File: src/rtl/instr_decode_pkg.sv
// Shared encodings, field positions and slot layout for the decode stage.
// INSTR_DEC_ILLEGAL_EN enables undefined-encoding detection in decode().
package instr_decode_pkg;

  localparam int INSTR_W = 16;

  localparam logic [2:0] OPC_MOV  = 3'b110;
  localparam logic [2:0] OPC_ALU  = 3'b101;
  localparam logic [2:0] OPC_LDR  = 3'b011;
  localparam logic [2:0] OPC_STR  = 3'b100;
  localparam logic [2:0] OPC_HALT = 3'b111;

  localparam logic [1:0] OP_MOV_IMM = 2'b10;
  localparam logic [1:0] OP_MOV_REG = 2'b00;
  localparam logic [1:0] OP_NONE    = 2'b00;

  localparam int OPC_LSB   = 13;
  localparam int OP_LSB    = 11;
  localparam int RN_LSB    = 8;
  localparam int RD_LSB    = 5;
  localparam int SHIFT_LSB = 3;
  localparam int RM_LSB    = 0;

  typedef struct packed {
    logic [2:0] opcode;
    logic [1:0] op;
    logic [2:0] rn;
    logic [2:0] rd;
    logic [1:0] shift;
    logic [2:0] rm;
    logic [7:0] imm8;
    logic [4:0] imm5;
    logic       illegal;
  } decoded_t;

  function automatic logic is_legal(
    input logic [2:0] opc,
    input logic [1:0] op
  );
    case (opc)
      OPC_MOV:  is_legal = (op == OP_MOV_IMM) ||
                           (op == OP_MOV_REG);
      OPC_ALU:  is_legal = 1'b1;
      OPC_LDR,
      OPC_STR,
      OPC_HALT: is_legal = (op == OP_NONE);
      default:  is_legal = 1'b0;
    endcase
  endfunction

  function automatic decoded_t decode(
    input logic [INSTR_W-1:0] i
  );
    decoded_t d;
    d.opcode = i[OPC_LSB +: 3];
    d.op     = i[OP_LSB +: 2];
    d.rn     = i[RN_LSB +: 3];
    d.rd     = i[RD_LSB +: 3];
    d.shift  = i[SHIFT_LSB +: 2];
    d.rm     = i[RM_LSB +: 3];
    d.imm8   = i[7:0];
    d.imm5   = i[4:0];
`ifdef INSTR_DEC_ILLEGAL_EN
    d.illegal = !is_legal(d.opcode, d.op);
`else
    d.illegal = 1'b0;
`endif
    return d;
  endfunction

endpackage

File: src/rtl/instr_decode_stage_fifo.sv
// Circular instruction queue: storage, wrapping pointers and occupancy.
// Flush clears pointers and count; a full queue refuses pushes outright.
module instr_fifo #(
  parameter int DEPTH = 4,
  parameter int W     = 16
) (
  input  logic                         clk,
  input  logic                         rst,
  input  logic                         flush_i,
  input  logic                         push_i,
  input  logic                         pop_i,
  input  logic [W-1:0]                 wdata_i,
  output logic [W-1:0]                 rdata_o,
  output logic [$clog2(DEPTH+1)-1:0]   count_o
);

  localparam int CW = $clog2(DEPTH+1);
  localparam int PW = $clog2(DEPTH);

  logic [W-1:0]  mem_q [DEPTH];
  logic [PW-1:0] wptr_q, wptr_d;
  logic [PW-1:0] rptr_q, rptr_d;
  logic [CW-1:0] count_q, count_d;
  logic          push, pop;

  assign push = push_i && (count_q < CW'(DEPTH));
  assign pop  = pop_i && (count_q != '0);

  always_comb begin
    wptr_d  = wptr_q;
    rptr_d  = rptr_q;
    count_d = count_q;
    if (flush_i) begin
      wptr_d  = '0;
      rptr_d  = '0;
      count_d = '0;
    end else begin
      if (push) wptr_d = wptr_q + PW'(1);
      if (pop)  rptr_d = rptr_q + PW'(1);
      case ({push, pop})
        2'b10:   count_d = count_q + CW'(1);
        2'b01:   count_d = count_q - CW'(1);
        default: count_d = count_q;
      endcase
    end
  end

  always_ff @(posedge clk or posedge rst) begin
    if (rst) begin
      wptr_q  <= '0;
      rptr_q  <= '0;
      count_q <= '0;
    end else begin
      wptr_q  <= wptr_d;
      rptr_q  <= rptr_d;
      count_q <= count_d;
    end
  end

  always_ff @(posedge clk) begin
    if (push && !flush_i) mem_q[wptr_q] <= wdata_i;
  end

  assign rdata_o = mem_q[rptr_q];
  assign count_o = count_q;

endmodule

File: src/rtl/instr_decode_stage.sv
// Queued decode stage: FIFO head is decoded into a registered output slot.
// INSTR_DEC_ILLEGAL_EN enables the registered out_illegal flag.
module instr_decode_stage
  import instr_decode_pkg::*;
#(
  parameter int DATA_W = 16,
  parameter int DEPTH  = 4
) (
  input  logic                       clk,
  input  logic                       reset,
  input  logic                       flush,
  input  logic                       in_valid,
  output logic                       in_ready,
  input  logic [15:0]                in_instr,
  output logic                       out_valid,
  input  logic                       out_ready,
  output logic [2:0]                 out_opcode,
  output logic [1:0]                 out_op,
  output logic [1:0]                 out_aluop,
  output logic [1:0]                 out_shift,
  output logic [2:0]                 out_rn,
  output logic [2:0]                 out_rd,
  output logic [2:0]                 out_rm,
  output logic [DATA_W-1:0]          out_imm8,
  output logic [DATA_W-1:0]          out_imm5,
  output logic                       out_illegal,
  output logic [$clog2(DEPTH+1)-1:0] count
);

  localparam int CW = $clog2(DEPTH+1);

  logic [INSTR_W-1:0] head;
  logic               load;
  logic               valid_q, valid_d;
  decoded_t           slot_q, slot_d;

  instr_fifo #(.DEPTH(DEPTH), .W(INSTR_W)) u_fifo (
    .clk     (clk),
    .rst     (reset),
    .flush_i (flush),
    .push_i  (in_valid),
    .pop_i   (load),
    .wdata_i (in_instr),
    .rdata_o (head),
    .count_o (count)
  );

  assign in_ready = (count < CW'(DEPTH));
  assign load = !flush && (count != '0) &&
                (!valid_q || out_ready);

  always_comb begin
    valid_d = valid_q;
    slot_d  = slot_q;
    if (flush) begin
      valid_d = 1'b0;
    end else if (load) begin
      valid_d = 1'b1;
      slot_d  = decode(head);
    end else if (out_ready) begin
      valid_d = 1'b0;
    end
  end

  always_ff @(posedge clk or posedge reset) begin
    if (reset) begin
      valid_q <= 1'b0;
      slot_q  <= '0;
    end else begin
      valid_q <= valid_d;
      slot_q  <= slot_d;
    end
  end

  assign out_valid   = valid_q;
  assign out_opcode  = slot_q.opcode;
  assign out_op      = slot_q.op;
  assign out_aluop   = slot_q.op;
  assign out_shift   = slot_q.shift;
  assign out_rn      = slot_q.rn;
  assign out_rd      = slot_q.rd;
  assign out_rm      = slot_q.rm;
  assign out_imm8    = {{(DATA_W-8){slot_q.imm8[7]}}, slot_q.imm8};
  assign out_imm5    = {{(DATA_W-5){slot_q.imm5[4]}}, slot_q.imm5};
  assign out_illegal = slot_q.illegal;

endmodule

File: config.mk
export PLATFORM = asap7
export DESIGN_NAME = instr_decode_stage
export DESIGN_NICKNAME = d
export VERILOG_FILES = /design/src/rtl/instr_decode_pkg.sv /design/src/rtl/instr_decode_stage_fifo.sv /design/src/rtl/instr_decode_stage.sv
export SDC_FILE = /design/constraint.sdc
export NUM_CORES = 1
export LEC_CHECK = 0
export BUFFER_PORTS_ARGS = -buffer_cell BUFx2_ASAP7_75t_R
export CORE_MARGIN = 1.5
export CORE_UTILIZATION = 25
export CORNER = BC
export CTS_CLUSTER_DIAMETER = 20
export DETAILED_ROUTE_END_ITERATION = 8
export PLACE_DENSITY = 0.55
export SYNTH_ARGS = -nofsm -noshare
export SYNTH_HDL_FRONTEND = slang
export SYNTH_SLANG_ARGS = --single-unit
File: constraint.sdc
# times in ps, capacitances in fF
create_clock -name clk -period 315 [get_ports clk]
set_clock_uncertainty 10 [all_clocks]
set_input_delay 63 -clock clk [delete_from_list [all_inputs] [get_ports clk]]
set_output_delay 63 -clock clk [all_outputs]
set_load 2 [all_outputs]
==> metrics.md, run 1 <==
| Metric | Value |
|---|---|
| Worst EP arrival | 267 ps |
| Iter 0 DRT Violations | 97 |
| Post-DRT Antenna Nets | 0 |
| WL/cell | 1.84 µm |
| Hpwl dp | 833 µm |
| Max IR drop VDD | 7080 µV |
| CP startpoint kind | register |
| Max Fanout on Critical Path | 8 |
| Final TNS setup | 0 ps |
| Clk slew on worst S/H paths | 21 ps |
| Cell Area, Synth | 62.1 µm² |
| Worst Tran Pin Value | 152 ps |
| Max-cap violations | 0 |
| Setup-failing EPs final | 0 |
| Slew Limit Fails | 0 |
| Die height | 18.8 µm |
| Initial core utilization | 0.257 |
| CTS root buffer | BUFx4 |
| F_max | 4170 MHz |
| Synth Register Bits | 88 |
| Row cnt | 57 |
| Total Routed Length | 1.19 mm |
| Gr usage total | 0.0412 |
| Most common cell after layout, fill and taps aside | NAND2x1 |
| TritonCTS clock tree | done |
| Global-route wire length before repair | 1.86 mm |
| Pleak | 38.3 nW |
| Pwr Density | 30600 nW/µm² |
| Deepest clock path buffer count | 2 |
| Die span in x | 18.8 µm |
| Commonest cells after routing, fill and taps aside | NAND2x1, BUFx2, OA21x2, DFFHQNx1, INVx1 |
| Post-synthesis xor/xnor area fraction | 0.00258 |
| Vias in the first global route | 3624 |
| RD Place Congestion | 0.516 |
| Critical path required time | 342 ps |
| Hold Vio Cnt, Final | 0 |
| Layout area overhead | 10.3% |
| Worst stage delay on the critical path | 70 ps |
| Reg-to-reg setup timing slack | 75 ps |
| Post-synth cell types | 32 |
| Largest net degree at the start of global routing | 68 |
| Sequential-to-total area share from yosys stat | 0.447 |
| Total power | 2.09 mW |
| Boundary pin count | 77 |
| Fraction of layout cells with a size suffix above 1 | 0.394 |
| Unrepaired setup endpoints after global routing | no |
| Iteration count of the initial detailed-routing pass | 4 |
| Type of the worst setup path | reg -> reg |
| DRC viols | 0 |
| Compound-Gate Fraction of Synth Area | 0.210 |
| Worst relative slew slack | 0.524 |
| Worst-Skew Late Latency | 48 ps |
| Critical path, cell by cell | NAND2x1 -> AND4x1 -> INVx1 -> FAx1 -> AND3x1 -> OA31x2 |
| N_diodes | 0 |
| Main combinational cell family by area after synthesis | compound AO/OA/AOI/OAI gates |
| Crit path capture type | register |
| Yosys warnings | 1 |
| CTS resizes | 0 |
| Min-Delay Path Class | in -> reg |
| Synthesized area per cell | 0.130 µm² |
| Fill cells | 1081 |
| Post-CTS Hold Buffers | 0 |
| Layout Nets | 548 |
| Die area | 352 µm² |
| I/O Buffers | 75 |
| Critical path's slowest cell | DFFASRHQNx1 |
| Tmin final | 240 ps |
| Routed vias/inst | 6.05 |
| Setup bufs post-CTS | 0 |
| Grt ovf | 0 |
| H-tree depth | 3 |
| CTS buffer count | 9 |
| Adder-cell area share of the yosys netlist | 0.00329 |
| Final worst path period share | 0.762 |
| Syn Inst Count | 476 |
| Status | finished, final reports clean |
| Core ar. | 242 µm² |
| Clock sinks | 88 |
| Simple-gate portion of the synthesized area | 0.198 |
| Via count | 3904 |
==> synth_stat cells <==
cell | instances | area, µm²
NAND2x1 | 83 | 7.26
OA21x2 | 68 | 6.94
DFFHQNx1 | 64 | 18.7
INVx1 | 59 | 2.58
BUFx2 | 45 | 3.28
OA211x2 | 33 | 3.85
DFFASRHQNx1 | 24 | 9.10
NOR2x1 | 18 | 1.57
AO21x1 | 17 | 1.49
OR3x1 | 17 | 1.49
BUFx6f | 13 | 1.90
BUFx3 | 6 | 0.525
AND3x1 | 5 | 0.437
OR5x1 | 3 | 0.350
AND2x2 | 2 | 0.175
AND4x1 | 2 | 0.204
OA31x2 | 2 | 0.437
AND5x2 | 1 | 0.292
AO21x2 | 1 | 0.102
AOI21x1 | 1 | 0.117
BUFx4f | 1 | 0.117
FAx1 | 1 | 0.204
INVx3 | 1 | 0.0729
INVx4 | 1 | 0.0875
NAND3x1 | 1 | 0.160
NOR3x1 | 1 | 0.160
OAI21x1 | 1 | 0.117
OR2x2 | 1 | 0.0875
OR3x2 | 1 | 0.102
TIEHIx1 | 1 | 0.0437
TIELOx1 | 1 | 0.0437
XNOR2x2 | 1 | 0.160
==> metal layers <==
layer | global-route usage | vias to the layer above | wire length, µm | share of wire
M5 | 0.0150 | 2 | 49 | 0.041
M1 | - | 1575 | - | -
M2 | 0.0952 | 2121 | 517 | 0.44
M4 | 0.0136 | 38 | 87 | 0.073
M3 | 0.0780 | 166 | 531 | 0.45
M6 | 0 | 2 | 0 | 0
M7 | 0 | - | 0 | 0
==> area by class of cell <==
| type | instances | area (µm²) | share of cell area |
|---|---|---|---|
| Sequential cell | 88 | 27.8 | 0.405 |
| Timing Repair Buffer | 81 | 6.11 | 0.0892 |
| Clock buffer | 12 | 1.44 | 0.0211 |
| Inverter | 61 | 2.74 | 0.0400 |
| Multi-Input combinational cell | 260 | 25.7 | 0.375 |
| Tie cell | 25 | 1.09 | 0.0160 |
| Tap cell | 114 | 3.32 | 0.0485 |
| Clock inverter | 4 | 0.306 | 0.00447 |
==> path summary, 6_finish.rpt <==
check	from	to	cells past startpoint
min reg2reg	u_fifo.mem_q[1][4]$_DFFE_PP_	u_fifo.mem_q[1][4]$_DFFE_PP_	2
min	flush	u_fifo.count_o[1]$_DFFE_PP0P_	2
max reg2reg	u_fifo.count_o[2]$_DFFE_PP0P_	u_fifo.count_o[2]$_DFFE_PP0P_	6
min in group asynchronous	reset	out_rm[0]$_DFFE_PP0P_	2
max	u_fifo.count_o[2]$_DFFE_PP0P_	u_fifo.count_o[2]$_DFFE_PP0P_	6
max in group asynchronous	reset	out_rn[2]$_DFFE_PP0P_	2
==> worst max-delay path: cells and delay by family (launching register included) <==
kind | cells | cell delay, ps
buffers and inverters | 1 | 14
AND/OR/NAND/NOR | 3 | 88
flip-flops | 1 | 70
adder cells (fa/ha/maj) | 1 | 25
AO/OA/AOI/OAI | 1 | 20
==> registers in the layout, summed over array words and instances (netlist names) <==
name            cells
u_fifo.mem_q       64
out_opcode          3
out_rd              3
out_rn              3
u_fifo.count_o      3
out_aluop           2
out_imm8            2
out_rm              2
u_fifo.rptr_q       2
u_fifo.wptr_q       2
out_shift           1
out_valid           1
==> stage by stage <==
step	hold slack, ps	setup slack (ps)	std cells	instance area, µm²	util
after floorplan	33.8	92.7	499	63.1	-
after global routing	13.8	69.9	645	68.5	0.283
final	16.7	75.0	645	68.5	0.283
after global placement	35.0	74.6	629	66.7	0.276
after CTS	16.4	75.7	645	68.5	0.283
after detailed placement	34.8	71.8	629	66.7	0.276
==> cells by family (layout without fill, tap and decap cells) <==
logic type      Yosys count  after routing
simple gates            135            135
buf+inv                 126            158
compound gates          123            123
flops                    88             88
other cells               2             25
fa+ha+maj                 1              1
xor+xnor                  1              1
==> power by group <==
part / total [mW] / switching [mW] / internal [mW] / leakage (nW)
clock network: 0.265 / 0.146 / 0.119 / 1.36
registers: 0.889 / 0.140 / 0.749 / 12.0
logic: 0.940 / 0.424 / 0.516 / 24.9
total: 2.09 / 0.710 / 1.38 / 38.3
No activity file was read; power rests on OpenSTA's default activity.
==> run 2, diff against run 1 <==
--- a/config.mk
+++ b/config.mk
@@ -11,7 +11,7 @@
 export CORNER = BC
 export CTS_CLUSTER_DIAMETER = 20
 export DETAILED_ROUTE_END_ITERATION = 8
-export PLACE_DENSITY = 0.55
+export PLACE_DENSITY = 0.56
 export SYNTH_ARGS = -nofsm -noshare
 export SYNTH_HDL_FRONTEND = slang
 export SYNTH_SLANG_ARGS = --single-unit
==> constraint.sdc (replaced) <==
# times in ps, capacitances in fF
create_clock -name clk -period 200 [get_ports clk]
set_clock_uncertainty 10 [all_clocks]
set_input_delay 40 -clock clk [delete_from_list [all_inputs] [get_ports clk]]
set_output_delay 40 -clock clk [all_outputs]
set_load 2 [all_outputs]
==> run 2 against run 1 <==
Compared with the run above: cell area up 6.5%; sequential share of layout area down 2.5 points; non-clock buffer count up 41; first-iteration DRC count down 18%; critical path depth up 1; utilization up 1.8 points; sequential cell count unchanged; critical endpoint unchanged.
==> metrics.md, run 2 (synthesis gave the netlist of run 1 again) <==
| Metric | Value |
|---|---|
| Status | finished, final reports clean |
| CP bufs+invs | 2 |
| Total power | 3.41 mW |
| Clk slew on worst S/H paths | 19 ps |
| Worst relative slew slack | 0.743 |
| Max Fanout on Critical Path | 6 |
| N_diodes | 0 |
| Commonest cells after routing, fill and taps aside | BUFx2, NAND2x1, OA21x2, DFFHQNx1, INVx1 |
| Setup-failing EPs final | 0 |
| TritonCTS clock tree | done |
| Placed cells | 647 |
| I/O Buffers | 75 |
| Critical path required time | 226 ps |
| Reg-to-reg setup timing slack | 0.3 ps |
| Worst slack at placement | -1.34 ps |
| Worst R2R End | u_fifo.count_o[2]$_DFFE_PP0P_ |
| Hpwl dp | 886 µm |
| Fraction of layout cells with a size suffix above 1 | 0.446 |
| Fill cells | 1098 |
| Critical path, cell by cell | BUFx6f -> NAND2x1 -> AND4x2 -> INVx2 -> FAx1 -> AND3x1 -> OA31x2 |
| Clock sinks | 88 |
| Row cnt | 57 |
| Min-Delay Path Class | in -> async |
| Crit path capture type | register |
| Most common cell after layout, fill and taps aside | BUFx2 |
| Layout area overhead | 17.4% |
| Critical path's slowest cell | DFFASRHQNx1 |
| CTS root buffer | BUFx4 |
| Post-DRT Antenna Nets | 0 |
| Hold Vio Cnt, Final | 0 |
| Core ar. | 242 µm² |
| Final setup margin | 0.265 ps |
| Max IR drop VDD | 13900 µV |
| H-tree depth | 3 |
| Boundary pin count | 77 |
| Type of the worst setup path | reg -> reg |
| Slew Limit Fails | 0 |
| Worst R2R Path Depth | 7 |
| Grt ovf | 0 |
| Tmin final | 200 ps |
| Fin cells | 686 |
| Reg with most FFs | u_fifo.mem_q |
| Iteration count of the initial detailed-routing pass | 3 |
| RD Place Congestion | 0.543 |
| Layout Nets | 589 |
| WL/cell | 1.75 µm |
| Worst r2r src | u_fifo.count_o[2]$_DFFE_PP0P_ |
| Gr usage total | 0.0419 |
| Pleak | 43.6 nW |
| Vias in the first global route | 3776 |
| Via count | 4048 |
| Max-cap violations | 0 |
| Global-route wire length before repair | 1.90 mm |
| Crit-path leading delay family | simple AND/OR/NAND/NOR gates |
| Total Routed Length | 1.20 mm |
| DRC viols | 0 |
| Worst Tran Pin Value | 82.1 ps |
| Final worst path period share | 0.999 |
| Initial core utilization | 0.257 |
| Pwr Density | 46800 nW/µm² |
| Routed vias/inst | 5.90 |
| Final TNS setup | 0 ps |
| Deepest clock path buffer count | 2 |
| Worst-Skew Late Latency | 47 ps |
| Worst EP arrival | 226 ps |
| Unrepaired setup endpoints after global routing | yes |
| Largest register FFs | 64 |
| Die height | 18.8 µm |
| F_max | 5010 MHz |
| Iter 0 DRT Violations | 80 |
| CP startpoint kind | register |
| Largest net degree at the start of global routing | 68 |
| CTS buffer count | 9 |
| Die area | 352 µm² |
| Worst stage delay on the critical path | 45 ps |
| Die span in x | 18.8 µm |
run 2: metrics by stage:
stage / instance area [µm²] / util / hold WS, ps
5_1_grt: 72.9 / 0.302 / 0.912
2_1_floorplan: 63.3 / - / 33.6
6_report: 72.9 / 0.302 / 1.56
3_5_place_dp: 69.2 / 0.286 / 34.8
3_3_place_gp: 69.2 / 0.286 / 35.0
4_1_cts: 72.6 / 0.300 / 1.91
run 2: area by class of cell:
class / instances / area (µm²) / area share
Inverter: 61 / 2.78 / 0.0382
Tap cell: 114 / 3.32 / 0.0456
Tie cell: 25 / 1.09 / 0.0150
Sequential cell: 88 / 27.8 / 0.381
Clock buffer: 14 / 1.69 / 0.0232
Clock inverter: 2 / 0.146 / 0.00200
Timing Repair Buffer: 122 / 10.3 / 0.141
Multi-Input combinational cell: 260 / 25.9 / 0.354
run 2: layer usage:
metal / routed length, µm / GRT usage / up-vias
M1: - / - / 1656
M2: 535 / 0.0995 / 2179
M3: 534 / 0.0791 / 172
M4: 83 / 0.0114 / 41
M5: 45 / 0.0153 / 0
M6: 0 / 0 / 0
M7: 0 / 0 / -
run 2: power breakdown:
group / internal, mW / total (mW) / switching, mW
Sequential: 1.18 / 1.39 / 0.208
Combinational: 0.892 / 1.60 / 0.704
Clock: 0.210 / 0.430 / 0.220
Total: 2.28 / 3.41 / 1.13
run 2: worst min-delay path: stages:
cell,delay (ps)
BUFx2,11
INVx1,5
BUFx3,28
run 2: worst max-delay path by stage:
| stage | start | endpoint | slack, ps | depth (start not counted) |
|---|---|---|---|---|
| 2_1_floorplan | u_fifo.count_o[1]$_DFFE_PP0P_ | u_fifo.count_o[2]$_DFFE_PP0P_ | -15 | 6 |
| 3_3_place_gp | u_fifo.count_o[2]$_DFFE_PP0P_ | u_fifo.count_o[2]$_DFFE_PP0P_ | 2 | 7 |
| 3_5_place_dp | u_fifo.count_o[2]$_DFFE_PP0P_ | u_fifo.count_o[2]$_DFFE_PP0P_ | -1 | 7 |
| 4_1_cts | u_fifo.count_o[2]$_DFFE_PP0P_ | u_fifo.count_o[2]$_DFFE_PP0P_ | -0.4 | 7 |
| 5_1_grt | u_fifo.count_o[2]$_DFFE_PP0P_ | u_fifo.count_o[2]$_DFFE_PP0P_ | -4 | 7 |
| 6_report | u_fifo.count_o[2]$_DFFE_PP0P_ | u_fifo.count_o[2]$_DFFE_PP0P_ | 0.3 | 7 |
run 2: timing repair:
action                                 4_1_cts  5_1_grt
endpoints found under the hold margin       65        0
gates resized for setup                      0        6
pin swaps                                    2        2
setup endpoints to repair                    2       27
gates cloned                                 0        0
setup buffers                                3        3
hold buffers                                17        0
==> run 3, diff against run 2 <==
--- a/config.mk
+++ b/config.mk
@@ -12,6 +12,7 @@
 export CTS_CLUSTER_DIAMETER = 20
 export DETAILED_ROUTE_END_ITERATION = 8
 export PLACE_DENSITY = 0.56
+export SETUP_SLACK_MARGIN = 2.0
 export SYNTH_ARGS = -nofsm -noshare
 export SYNTH_HDL_FRONTEND = slang
 export SYNTH_SLANG_ARGS = --single-unit
==> run 3 against run 2 <==
Compared with the run above: register-to-register slack hardly changed; clock power hardly changed; combinational power hardly changed; utilization is 0.21 points higher; sequential cell count stayed put; first-iteration DRC count is 19% lower; die area stayed put; global-route usage stayed put; cell area is 0.70% higher; routed wire length is 2.6% higher; sequential power hardly changed; non-clock buffer count is 3 higher; critical path type unchanged; critical endpoint unchanged.
==> metrics.md, run 3 (synthesis gave the netlist of run 1 again) <==
| Metric | Value |
|---|---|
| Critical path required time | 226 ps |
| Clock sinks | 88 |
| M2 WL | 541 µm |
| Die span in x | 18.8 µm |
| Max IR drop VDD | 13900 µV |
| Final setup margin | 0.283 ps |
| Global-route wire length before repair | 1.90 mm |
| Type of the worst setup path | reg -> reg |
| Max Fanout on Critical Path | 6 |
| Reg with most FFs | u_fifo.mem_q |
| Setup-failing EPs final | 0 |
| Core ar. | 242 µm² |
| Boundary pin count | 77 |
| Routed vias/inst | 5.90 |
| F_max | 5010 MHz |
| Pleak | 44.4 nW |
| Routed wl M3 | 555 µm |
| Worst slack at placement | -1.34 ps |
| FF/Latch Area | 27.8 µm² |
| Total Routed Length | 1.23 mm |
| Status | finished, final reports clean |
| N_diodes | 0 |
| Min-Delay Path Class | in -> async |
| Worst relative slew slack | 0.741 |
| Pwr Density | 46900 nW/µm² |
| Max-cap violations | 0 |
| Initial core utilization | 0.257 |
| Gr usage total | 0.0419 |
| H-tree depth | 3 |
| Vias in the first global route | 3776 |
| Unrepaired setup endpoints after global routing | yes |
| Clk slew on worst S/H paths | 19 ps |
| CTS root buffer | BUFx4 |
| Most common cell after layout, fill and taps aside | BUFx2 |
| Worst Tran Pin Value | 83.0 ps |
| Die area | 352 µm² |
| DR WL M4 | 84 µm |
| Fill cells | 1097 |
| Slew Limit Fails | 0 |
| Grt ovf | 0 |
| Tmin final | 200 ps |
| Commonest cells after routing, fill and taps aside | BUFx2, NAND2x1, OA21x2, DFFHQNx1, INVx1 |
| Total power | 3.45 mW |
| CP startpoint kind | register |
| Layout Nets | 592 |
| I/O Buffers | 75 |
| Worst EP arrival | 226 ps |
| Layout area overhead | 18.3% |
| Iter 0 DRT Violations | 65 |
| CTS buffer count | 9 |
| Iteration count of the initial detailed-routing pass | 4 |
| RD Place Congestion | 0.543 |
| Post-DRT Antenna Nets | 0 |
| Crit path capture type | register |
| Fraction of layout cells with a size suffix above 1 | 0.452 |
| Hold Vio Cnt, Final | 0 |
| Worst-Skew Late Latency | 48 ps |
| Final worst path period share | 0.999 |
| Largest net degree at the start of global routing | 68 |
| DRC viols | 0 |
| WL/cell | 1.79 µm |
| Multi-input gate area | 26.0 µm² |
| Die height | 18.8 µm |
| Final TNS setup | 0 ps |
| TritonCTS clock tree | done |
| Deepest clock path buffer count | 2 |
| Largest register FFs | 64 |
| Via count | 4068 |
| Hpwl dp | 886 µm |
| Row cnt | 57 |
-- run 3: changes by cell type in the layout (fill, tap and decap cells not counted) --
cell / change
NAND2x1: -2
INVx4: -1
BUFx3: +1
NAND2x2: +2
BUFx6f: +2
INVx5: +1
-- run 3: critical path: stages, from the launching register on --
cell and delay (ps):
DFFASRHQNx1 45, BUFx6f 18, NAND2x1 13, AND4x2 29, INVx2 7, FAx1 22, AND3x1 24, OA31x2 19
-- run 3: per-stage QoR --
stage	utilization	hold WS (ps)	cell area, µm²	cells
6_report	0.304	0.356	73.5	689
5_1_grt	0.304	0.912	73.5	689
3_5_place_dp	0.286	34.8	69.2	647
2_1_floorplan	-	33.6	63.3	499
4_1_cts	0.300	1.91	72.6	683
3_3_place_gp	0.286	35.0	69.2	647
-- run 3: area by class of cell --
type / instances / share of cell area
clock buffer: 14 / 0.0230
clock inverter: 2 / 0.00198
inverter: 61 / 0.0381
multi-input combinational: 260 / 0.354
sequential: 88 / 0.378
tap: 114 / 0.0453
tie: 25 / 0.0149
timing repair buffer: 125 / 0.145
-- run 3: report_power, final --
part | total, mW | leakage, nW | switching (mW) | internal, mW
Combinational | 1.62 | 30.9 | 0.712 | 0.912
Clock | 0.430 | 1.46 | 0.220 | 0.210
Sequential | 1.39 | 12.0 | 0.211 | 1.18
Total | 3.45 | 44.4 | 1.14 | 2.30
-- run 3: routing by layer --
layer  global-route usage  up-vias  part of all wire
M7                      0        -                 0
M6                      0        0                 0
M5                 0.0153        0             0.039
M4                 0.0114       39             0.068
M3                 0.0791      182              0.45
M2                 0.0995     2185              0.44
M1                      -     1662                 -
-- run 3: path summary, 6_finish.rpt --
check,start,to,slack [ps],cells past startpoint
max in group asynchronous,reset,out_opcode[1]$_DFFE_PP0P_,161,3
hold reg to reg,u_fifo.mem_q[3][10]$_DFFE_PP_,u_fifo.mem_q[3][10]$_DFFE_PP_,35,2
hold / removal,reset,out_valid$_DFFE_PP0P_,0.4,3
min in group clk,flush,u_fifo.wptr_q[1]$_DFFE_PP0P_,7,3
setup / recovery,u_fifo.count_o[2]$_DFFE_PP0P_,u_fifo.count_o[2]$_DFFE_PP0P_,0.3,7
setup reg to reg,u_fifo.count_o[2]$_DFFE_PP0P_,u_fifo.count_o[2]$_DFFE_PP0P_,0.3,7
-- run 3: what timing repair did --
action                                  CTS  global route
endpoints found under the hold margin    65             0
pin swaps                                 2             4
hold buffers                             17             0
endpoints found under the setup margin    4            37
cloned                                    0             2
setup buffers                             3             4
gates resized for setup                   1            14
